===== src/rtl/mips_pkg.sv =====
// Shared definitions for the MIPS datapath register file and its users.
package mips_pkg;

    localparam int WIDTH_DEF = 16;
    localparam int NREGS_DEF = 8;
    localparam int AW_DEF    = $clog2(NREGS_DEF);

    // Address of the hardwired-zero register.
    localparam int REG_ZERO  = 0;

    typedef logic [AW_DEF-1:0] reg_addr_t;

endpackage


===== src/rtl/reg_word.sv =====
// One WIDTH-bit storage word with load enable and asynchronous active-low clear.
module reg_word #(
    parameter int WIDTH = 16
) (
    input  logic             clock,
    input  logic             rst_n,
    input  logic             en,
    input  logic [WIDTH-1:0] d,
    output logic [WIDTH-1:0] q
);

    always_ff @(posedge clock or negedge rst_n) begin
        if (!rst_n) begin
            q <= '0;
        end else if (en) begin
            q <= d;
        end
    end

endmodule


===== src/rtl/mips_regfile.sv =====
// Register file with two combinational read ports, one write port, write-first
// bypass and a per-register busy scoreboard. Register 0 reads as zero, never busy.
module mips_regfile
    import mips_pkg::*;
#(
    parameter int WIDTH = WIDTH_DEF,
    parameter int NREGS = NREGS_DEF,
    parameter int AW    = $clog2(NREGS)
) (
    input  logic             clock,
    input  logic             reset,
    input  logic [AW-1:0]    rs_addr,
    input  logic [AW-1:0]    rt_addr,
    output logic [WIDTH-1:0] rs_data,
    output logic [WIDTH-1:0] rt_data,
    output logic             rs_busy,
    output logic             rt_busy,
    input  logic             we,
    input  logic [AW-1:0]    wr_addr,
    input  logic [WIDTH-1:0] wr_data,
    input  logic             issue_valid,
    input  logic [AW-1:0]    issue_rd
);

    localparam logic [AW-1:0] ZERO_ADDR = AW'(REG_ZERO);

    logic             wr_ok;
    logic             set_ok;
    logic             rs_byp;
    logic             rt_byp;
    logic [WIDTH-1:0] q [NREGS];
    logic [NREGS-1:0] busy;

    assign wr_ok  = we && (wr_addr != ZERO_ADDR);
    assign set_ok = issue_valid && (issue_rd != ZERO_ADDR);

    assign q[0] = '0;

    for (genvar g = 1; g < NREGS; g++) begin : g_word
        reg_word #(.WIDTH(WIDTH)) u_word (
            .clock (clock),
            .rst_n (reset),
            .en    (wr_ok && (wr_addr == AW'(g))),
            .d     (wr_data),
            .q     (q[g])
        );
    end

    // A new issue to the register being written wins: that writer is still pending.
    always_ff @(posedge clock or negedge reset) begin
        if (!reset) begin
            busy <= '0;
        end else begin
            for (int i = 1; i < NREGS; i++) begin
                if (set_ok && (issue_rd == AW'(i))) begin
                    busy[i] <= 1'b1;
                end else if (wr_ok && (wr_addr == AW'(i))) begin
                    busy[i] <= 1'b0;
                end
            end
        end
    end

    assign rs_byp = wr_ok && (wr_addr == rs_addr);
    assign rt_byp = wr_ok && (wr_addr == rt_addr);

    assign rs_data = rs_byp ? wr_data : q[rs_addr];
    assign rt_data = rt_byp ? wr_data : q[rt_addr];

    assign rs_busy = !rs_byp && busy[rs_addr];
    assign rt_busy = !rt_byp && busy[rt_addr];

endmodule


===== config.mk =====
export PLATFORM = asap7
export DESIGN_NAME = mips_regfile
export DESIGN_NICKNAME = d
export VERILOG_FILES = /design/src/rtl/mips_pkg.sv /design/src/rtl/reg_word.sv /design/src/rtl/mips_regfile.sv
export SDC_FILE = /design/constraint.sdc
export NUM_CORES = 1
export LEC_CHECK = 0
export BUFFER_PORTS_ARGS = -buffer_cell BUFx2_ASAP7_75t_R
export CORE_AREA = 2 2 16.7 16.9
export CORNER = BC
export DETAILED_ROUTE_END_ITERATION = 8
export DIE_AREA = 0 0 18.7 18.9
export GPL_TIMING_DRIVEN = 0
export PLACE_DENSITY = 0.75
export SLEW_MARGIN = 15
export SYNTH_ARGS = -nofsm -noshare
export SYNTH_HDL_FRONTEND = slang
export SYNTH_SLANG_ARGS = --single-unit

===== constraint.sdc =====
# times in ps, capacitances in fF
create_clock -name clock -period 607 [get_ports clock]
set_input_delay 121.4 -clock clock [delete_from_list [all_inputs] [get_ports clock]]
set_output_delay 121.4 -clock clock [all_outputs]
set_load 2 [all_outputs]

==> flow_summary.json, run 1 <==
{
  "vias": 8855,
  "clockBufferDepth": 2,
  "io_pins": 66,
  "critPathCaptureType": "output port",
  "n_antenna_cell": 0,
  "cp-start-kind": "primary input",
  "grt_max_degree": 50,
  "cts-root-buf": "BUFx4",
  "nNetsFinal": 1074,
  "p_leak_uw": 0.0682,
  "status": "finished clean",
  "powerDensity_mw_per_mm2": 8150,
  "fin_crit_sh_pct": 68.8,
  "synthTopCellsByArea": "DFFASRHQNx1 (39%), AO21x1 (13%), AND2x2 (9.1%), NOR2x1 (7.3%), AO31x2 (6.4%)",
  "grtUsageTotal_pct": 9.95,
  "tns_ps": 0,
  "synth_area_sq_um": 117,
  "drive_gt1_share_pct": 35.0,
  "synth.yosys.seq_area_share_pct": 38.5,
  "fin_hold_ws_ps": 42.7,
  "drc_errors": 0,
  "cts_tree": "done",
  "cp_max_fo": 10,
  "worstSkewPairLatency_ps": 62,
  "grt_pass1_wl_mm": 4.40,
  "wirelength_mm": 2.93,
  "cpMaxStageDelayCell": "BUFx2",
  "initial_utilization_pct": 54.9,
  "fin_worst_skew_ps": 0,
  "port_buffers": 44,
  "hold_violations": 0,
  "place_congestion": 0.580,
  "via_per_inst": 7.61,
  "die_w_um": 18.7,
  "dp_hpwl_mm": 2.22,
  "synth_top_area_share_pct": 38.5,
  "post-cts-setup-buffer-count": 0,
  "yosys_register_bits": 119,
  "rsz0062_at_grt": "no",
  "grt_pass1_vias": 7716,
  "cpPeakStageDelay_ps": 35,
  "crit_type": "in -> out",
  "critPathRequiredTime_ps": 486,
  "drtAntennaViolNets": 0,
  "path_clk_slew_ps": 11,
  "die-height_um": 18.9,
  "finalCriticalPeriod_ps": 418,
  "max-slew-margin-rel_pct": 66.0,
  "finalPower_uw": 1100,
  "grt-ovfl-total": 0,
  "yosysTopAreaCell": "DFFASRHQNx1",
  "finalMaxSlewViolations": 0,
  "numCtsBuffers": 17,
  "core_area_sq_um": 213,
  "arrival_ps": 296,
  "drv_cap": 0,
  "tightest_slew_ps": 109,
  "synth.avg_cell_area_sq_um": 0.136,
  "rows": 54,
  "synthesis.instances": 859,
  "post_drt_wl_per_cell_um": 2.52,
  "crit_chain": "BUFx2 -> BUFx3 -> AND2x2 -> BUFx3 -> BUFx2 -> AOI22x1 -> AO31x2 -> BUFx2",
  "area_delta_synth_final_pct": 15.0,
  "drt_iter0_markers": 262,
  "htree_levels": 4,
  "dieArea_sq_um": 353,
  "hold_path.class": "reg -> reg",
  "cts.sinks": 119,
  "setup_viol": 0,
  "clock.fmax_ghz": 2.39,
  "synth_warnings": 1,
  "ir_drop_v": 0.00214,
  "hold_buffers": 0,
  "fill_cells": 1168,
  "cts_resized": 0,
  "cpMostUsedCell": "BUFx2",
  "dr.pass1.iters": 4,
  "ys_types": 26
}
-- worst max-delay path, delay by kind of cell --
kind / cells / cell delay [ps]
buffers and inverters: 5 / 108
AO/OA/AOI/OAI: 2 / 41
AND/OR/NAND/NOR: 1 / 20
-- final timing paths --
path	startpoint	endpoint	slack (ps)	cells past startpoint
setup / recovery	rt_addr[1]	rt_data[14]	189	8
setup reg to reg	g_word[1].u_word.q[3]$_DFFE_PN0P_	g_word[1].u_word.q[3]$_DFFE_PN0P_	509	2
max in group asynchronous	reset	g_word[2].u_word.q[1]$_DFFE_PN0P_	461	2
min in group asynchronous	reset	g_word[7].u_word.q[7]$_DFFE_PN0P_	64	1
hold reg to reg	busy[4]$_DFFE_PN0P_	busy[4]$_DFFE_PN0P_	43	1
hold / removal	busy[4]$_DFFE_PN0P_	busy[4]$_DFFE_PN0P_	43	1
-- registers in the layout (all words and copies together) (netlist names) --
register         cells
busy                 7
g_word.u_word.q    112
-- stage by stage --
stage          area (sq um)  setup WS, ps  utilization (%)  std cells
2_1_floorplan           122           234                -        977
3_3_place_gp            129           194             60.3       1129
3_5_place_dp            129           192             60.6       1131
4_1_cts                 135           193             63.1       1163
5_1_grt                 135           185             63.1       1163
6_report                135           189             63.1       1163
-- routing by layer --
layer  track usage (%)  wire, um  vias up
M3                20.9      1470      752
M2                22.8      1000     4816
M7                   0         0        -
M6                   0         0        0
M5                2.76       113        0
M1                   -         -     3187
M4                1.89       345      100
-- cell type report --
type / instances / area (sq um) / area share (%)
clock inverters: 8 / 0.714 / 0.531
inverters: 54 / 2.36 / 1.75
well taps: 108 / 3.15 / 2.34
multi-input cells: 598 / 62.6 / 46.5
tie cells: 119 / 5.21 / 3.87
repair buffers: 46 / 3.86 / 2.87
clock buffers: 24 / 4.62 / 3.43
plain buffers: 87 / 7.01 / 5.21
flip-flops and latches: 119 / 45.1 / 33.5
-- report_power, final --
| group | internal, uW | switching (uW) |
|---|---|---|
| combinational | 189 | 162 |
| clock | 219 | 135 |
| sequential | 337 | 55.6 |
| total | 744 | 353 |
-- cell usage after synthesis --
| cell | n |
|---|---|
| NAND2x2 | 2 |
| OAI21x1 | 3 |
| AND3x1 | 2 |
| OA211x2 | 4 |
| AND2x2 | 122 |
| OA31x2 | 1 |
| AND4x1 | 2 |
| INVx1 | 54 |
| DFFASRHQNx1 | 119 |
| AND4x2 | 5 |
| AO31x2 | 32 |
| BUFx4f | 1 |
| TIEHIx1 | 1 |
| BUFx3 | 28 |
| BUFx6f | 3 |
| BUFx2 | 55 |
| XNOR2x2 | 6 |
| AOI22x1 | 32 |
| OR4x1 | 2 |
| OR3x1 | 1 |
| AO221x1 | 34 |
| NOR2x1 | 98 |
| NAND2x1 | 34 |
| AO21x1 | 180 |
| OA21x2 | 32 |
| AO32x1 | 6 |
-- kinds of logic after synthesis --
logic type | count (synthesis) | synth area share, %
buffers and inverters | 141 | 8.01
AO/OA/AOI/OAI | 324 | 32.3
flip-flops | 119 | 38.5
other | 1 | 0.0374
AND/OR/NAND/NOR | 268 | 20.3
XOR/XNOR | 6 | 0.822
-- placed cells by master, fill, tap and decap left out, drive strengths merged --
cell type,instances
AO21,180
BUF,157
AND2,122
DFFASRHQN,119
TIEHI,119
NOR2,98
INV,62
NAND2,36
AO221,34
AOI22,32
AO31,32
OA21,32
AND4,7
XNOR2,6
AO32,6
OA211,4
OAI21,3
AND3,2
OR4,2
OA31,1
OR3,1
Power figures use the tool's default switching activity.
==> inputs of run 2 (changes only) <==
--- a/config.mk
+++ b/config.mk
@@ -11,7 +11,7 @@
 export DETAILED_ROUTE_END_ITERATION = 8
 export DIE_AREA = 0 0 18.7 18.9
 export GPL_TIMING_DRIVEN = 0
-export PLACE_DENSITY = 0.75
+export PLACE_DENSITY = 0.78
 export SLEW_MARGIN = 15
 export SYNTH_ARGS = -nofsm -noshare
 export SYNTH_HDL_FRONTEND = slang
==> constraint.sdc (replaced) <==
# times in ps, capacitances in fF
create_clock -name clock -period 360 [get_ports clock]
set_input_delay 72 -clock clock [delete_from_list [all_inputs] [get_ports clock]]
set_output_delay 72 -clock clock [all_outputs]
set_load 2 [all_outputs]
==> flow_summary.json, run 2 (synthesis gave the netlist of run 1 again) <==
{
  "m2_length_um": 955,
  "hold_path.class": "in -> async",
  "crit_type": "in -> out",
  "numCtsBuffers": 17,
  "path_buf_inv": 5,
  "finalMaxSlewViolations": 0,
  "path_clk_slew_ps": 12,
  "rows": 54,
  "cts_resized": 0,
  "crit_chain": "BUFx2 -> BUFx3 -> INVx1 -> AND2x2 -> BUFx2 -> AOI22x1 -> AO31x2 -> BUFx2",
  "worst-r2r-setup-slack_ps": 263,
  "io_pins": 66,
  "grtUsageTotal_pct": 9.84,
  "rsz0062_at_grt": "no",
  "dp_hpwl_mm": 2.23,
  "cts.sinks": 119,
  "critPathRequiredTime_ps": 288,
  "cpMaxStageDelayCell": "BUFx2",
  "cpMostUsedCell": "BUFx2",
  "clock.fmax_ghz": 3.15,
  "grt-ovfl-total": 0,
  "cts_tree": "done",
  "initial_utilization_pct": 54.9,
  "cts-root-buf": "BUFx4",
  "cp_max_fo": 10,
  "drv_cap": 0,
  "cpPeakStageDelay_ps": 36,
  "arrival_ps": 246,
  "rr_worst_depth": 2,
  "grt_pass1_vias": 7750,
  "grt_max_degree": 52,
  "setup_viol": 0,
  "final_cells": 1163,
  "clockBufferDepth": 2,
  "endpoint": "rt_data[4]",
  "ir_drop_v": 0.00433,
  "hold_violations": 0,
  "critPathCaptureType": "output port",
  "largest_reg_flops": 112,
  "drtAntennaViolNets": 0,
  "wl_m3_mm": 1.51,
  "cp-start-kind": "primary input",
  "powerDensity_mw_per_mm2": 13600,
  "crit_family": "buffers and inverters",
  "post_drt_wl_per_cell_um": 2.51,
  "via_per_inst": 7.56,
  "layout_commonest_cell": "AO21x1",
  "grt_pass1_wl_mm": 4.39,
  "place_congestion": 0.590,
  "fin_crit_sh_pct": 88.3,
  "htree_levels": 4,
  "dieArea_sq_um": 353,
  "tightest_slew_ps": 109,
  "port_buffers": 44,
  "r2r_end": "g_word[1].u_word.q[13]$_DFFE_PN0P_",
  "drive_gt1_share_pct": 35.0,
  "fin_ws_ps": 42.3,
  "layout_common_cells": "AO21x1 (180), AND2x2 (122), DFFASRHQNx1 (119), TIEHIx1 (119)",
  "hold_buffers": 0,
  "tns_ps": 0,
  "drt_iter0_markers": 234,
  "status": "finished clean",
  "r2r_start": "g_word[1].u_word.q[13]$_DFFE_PN0P_",
  "core_area_sq_um": 213,
  "die_w_um": 18.7,
  "regMostFlops": "g_word.u_word.q",
  "die-height_um": 18.9,
  "fin_worst_skew_ps": 0,
  "dpl.cell_count": 1131,
  "finalCriticalPeriod_ps": 318,
  "m4_length_um": 355,
  "placed_area_sq_um": 129,
  "dr.pass1.iters": 4,
  "max-slew-margin-rel_pct": 66.0,
  "finalPower_uw": 1830,
  "area_delta_synth_final_pct": 15.0,
  "n_antenna_cell": 0,
  "nNetsFinal": 1074,
  "p_leak_uw": 0.0680,
  "drc_errors": 0,
  "cp_num_cells": 8,
  "largestRegisters": "g_word.u_word.q x112, busy x7",
  "wirelength_mm": 2.92,
  "post-cts-setup-buffer-count": 0,
  "worstSkewPairLatency_ps": 62,
  "fin_area_sq_um": 135,
  "crit_start": "rt_addr[1]",
  "top_layer_used": "M5",
  "dp_slack_ps": 45.5,
  "vias": 8796
}
-- run 2: changes by cell type in the layout (fill, tap and decap cells not counted), sizes merged --
cell     delta
CKINVDC     +1
INV         +3
BUF         -4
-- run 2: cell type report --
type / instances / area, sq um
fill: 1146 / 78.7
multi-input combinational: 598 / 62.6
sequential: 119 / 45.1
buffer: 87 / 7.01
tie: 119 / 5.21
clock buffer: 20 / 4.07
timing repair buffer: 46 / 3.86
tap: 108 / 3.15
inverter: 54 / 2.36
clock inverter: 12 / 1.30
-- run 2: how the worst min path moves through the flow --
stage	start	endpoint	slack [ps]	cells past startpoint
floorplan	busy[4]$_DFFE_PN0P_	busy[4]$_DFFE_PN0P_	39	1
detailed placement	busy[4]$_DFFE_PN0P_	busy[4]$_DFFE_PN0P_	42	1
global placement	busy[4]$_DFFE_PN0P_	busy[4]$_DFFE_PN0P_	42	1
global route	reset	g_word[4].u_word.q[6]$_DFFE_PN0P_	17	1
CTS	reset	g_word[4].u_word.q[6]$_DFFE_PN0P_	19	1
finish	reset	g_word[4].u_word.q[6]$_DFFE_PN0P_	17	1
-- run 2: power breakdown --
group | total, uW | internal (uW) | switching [uW]
Clock | 579 | 339 | 240
Sequential | 662 | 567 | 94.9
Combinational | 592 | 318 | 274
-- run 2: worst reg2reg max path: stages (launching register included) --
cell         delay, ps
DFFASRHQNx1         52
NAND2x1             15
OA21x2              17
-- run 2: per-stage QoR --
stage          util, %  hold slack, ps
3_3_place_gp      60.3            41.7
4_1_cts           63.1            19.3
5_1_grt           63.1            16.5
6_report          63.1            16.6
2_1_floorplan        -            39.1
3_5_place_dp      60.6            42.0
-- run 2: metal layers --
metal	global-route usage (%)	up-vias
M7	0	-
M6	0	0
M5	2.40	0
M4	2.35	104
M3	21.2	709
M2	21.7	4796
M1	-	3187
==> inputs of run 3 (changes only) <==
--- a/config.mk
+++ b/config.mk
@@ -6,12 +6,13 @@
 export NUM_CORES = 1
 export LEC_CHECK = 0
 export BUFFER_PORTS_ARGS = -buffer_cell BUFx2_ASAP7_75t_R
-export CORE_AREA = 2 2 16.7 16.9
+export CORE_AREA = 2 2 15.2 18.7
 export CORNER = BC
 export DETAILED_ROUTE_END_ITERATION = 8
-export DIE_AREA = 0 0 18.7 18.9
+export DIE_AREA = 0 0 17.2 20.7
+export GPL_ROUTABILITY_DRIVEN = 0
 export GPL_TIMING_DRIVEN = 0
-export PLACE_DENSITY = 0.78
+export PLACE_DENSITY = 0.77
 export SLEW_MARGIN = 15
 export SYNTH_ARGS = -nofsm -noshare
 export SYNTH_HDL_FRONTEND = slang
==> flow_summary.json, run 3 (synthesis gave the netlist of run 1 again) <==
{
  "drt_iter0_markers": 300,
  "wirelength_mm": 2.95,
  "regMostFlops": "g_word.u_word.q",
  "finalCriticalPeriod_ps": 320,
  "tns_ps": 0,
  "cts-root-buf": "BUFx4",
  "dr.pass1.iters": 4,
  "cts_tree": "done",
  "n_antenna_cell": 0,
  "fin_hold_ws_ps": 14.1,
  "htree_levels": 4,
  "fin_worst_skew_ps": 0,
  "cpMostUsedCell": "BUFx2",
  "drive_gt1_share_pct": 35.0,
  "grt_pass1_vias": 7736,
  "crit_family": "buffers and inverters",
  "layout_commonest_cell": "AO21x1",
  "largestRegisters": "g_word.u_word.q x112, busy x7",
  "crit_chain": "BUFx2 -> BUFx3 -> AND2x2 -> BUFx3 -> BUFx2 -> AOI22x1 -> AO31x2 -> BUFx2",
  "layout_common_cells": "AO21x1 (180), AND2x2 (122), DFFASRHQNx1 (119), TIEHIx1 (119)",
  "hold_buffers": 0,
  "r2r_start": "g_word[1].u_word.q[15]$_DFFE_PN0P_",
  "status": "finished clean",
  "post_drt_wl_per_cell_um": 2.51,
  "clockBufferDepth": 2,
  "area_delta_synth_final_pct": 15.1,
  "via_per_inst": 7.59,
  "path_clk_slew_ps": 11,
  "die-height_um": 20.7,
  "max-slew-margin-rel_pct": 74.7,
  "grtUsageTotal_pct": 9.84,
  "cpMaxStageDelayCell": "BUFx2",
  "core_area_sq_um": 216,
  "critPathCaptureType": "output port",
  "drv_cap": 0,
  "port_buffers": 44,
  "crit_type": "in -> out",
  "dp_hpwl_mm": 2.26,
  "die_w_um": 17.2,
  "post-cts-setup-buffer-count": 0,
  "setup_viol": 0,
  "rows": 61,
  "powerDensity_mw_per_mm2": 13500,
  "p_leak_uw": 0.0679,
  "critPathRequiredTime_ps": 288,
  "cts_resized": 0,
  "ir_drop_v": 0.00584,
  "fin_crit_sh_pct": 88.8,
  "worstSkewPairLatency_ps": 63,
  "arrival_ps": 248,
  "hold_path.class": "in -> async",
  "io_pins": 66,
  "cp_max_fo": 10,
  "drtAntennaViolNets": 0,
  "grt_pass1_wl_mm": 4.40,
  "largest_reg_flops": 112,
  "numCtsBuffers": 17,
  "finalMaxSlewViolations": 0,
  "vias": 8934,
  "clock.fmax_ghz": 3.13,
  "dieArea_sq_um": 356,
  "path_buf_inv": 5,
  "initial_utilization_pct": 54.2,
  "crit_start": "rs_addr[1]",
  "fill_cells": 1182,
  "drc_errors": 0,
  "cp-start-kind": "primary input",
  "grt-ovfl-total": 0,
  "grt_max_degree": 52,
  "tightest_slew_ps": 80.8,
  "nNetsFinal": 1074,
  "hold_violations": 0,
  "rsz0062_at_grt": "no",
  "cts.sinks": 119,
  "cpPeakStageDelay_ps": 34
}
==> run 3: cell type report <==
class / count / area (sq um) / share of cell area (%)
inverters: 54 / 2.36 / 1.75
multi-input cells: 598 / 62.6 / 46.4
plain buffers: 87 / 7.01 / 5.21
flip-flops and latches: 119 / 45.1 / 33.5
well taps: 122 / 3.56 / 2.64
repair buffers: 46 / 3.86 / 2.87
tie cells: 119 / 5.21 / 3.86
clock inverters: 12 / 1.11 / 0.822
clock buffers: 20 / 3.95 / 2.93
==> run 3: worst register-to-register path, stage by stage, from the launching register on <==
cell and delay [ps]:
DFFASRHQNx1 53, NAND2x1 16, OA21x2 17
==> run 3: layer usage <==
| layer | GRT usage [%] | vias to the layer above | wire [um] |
|---|---|---|---|
| M2 | 20.6 | 4956 | 954 |
| M5 | 2.52 | 2 | 95 |
| M7 | 0.142 | - | 4 |
| M3 | 22.3 | 672 | 1600 |
| M4 | 1.81 | 115 | 298 |
| M6 | 0 | 2 | 0 |
| M1 | - | 3187 | - |
==> run 3: power breakdown <==
group / switching, uW / leakage, uW / internal (uW)
Sequential: 96.2 / 0.0140 / 567
Combinational: 273 / 0.0493 / 318
Clock: 240 / 0.00459 / 328
Total: 609 / 0.0679 / 1210
==> run 3: final timing paths <==
kind | to | slack [ps] | depth (start not counted)
min in group clock | g_word[1].u_word.q[12]$_DFFE_PN0P_ | 28 | 2
max in group asynchronous | g_word[1].u_word.q[1]$_DFFE_PN0P_ | 277 | 2
hold / removal | g_word[7].u_word.q[7]$_DFFE_PN0P_ | 14 | 1
setup reg to reg | g_word[1].u_word.q[15]$_DFFE_PN0P_ | 262 | 2
hold reg to reg | busy[4]$_DFFE_PN0P_ | 42 | 1
setup / recovery | rs_data[7] | 40 | 8
==> run 3: per-stage QoR <==
step	total power, uW	cell area, sq um	instances	util, %	setup slack [ps]
after floorplan	1150	122	977	-	85.4
after global placement	1250	129	1143	59.7	45.7
after detailed placement	1260	130	1145	60.0	45.3
after CTS	1820	135	1177	62.3	45.1
after global routing	1870	135	1177	62.3	38.2
final	1820	135	1177	62.3	40.3
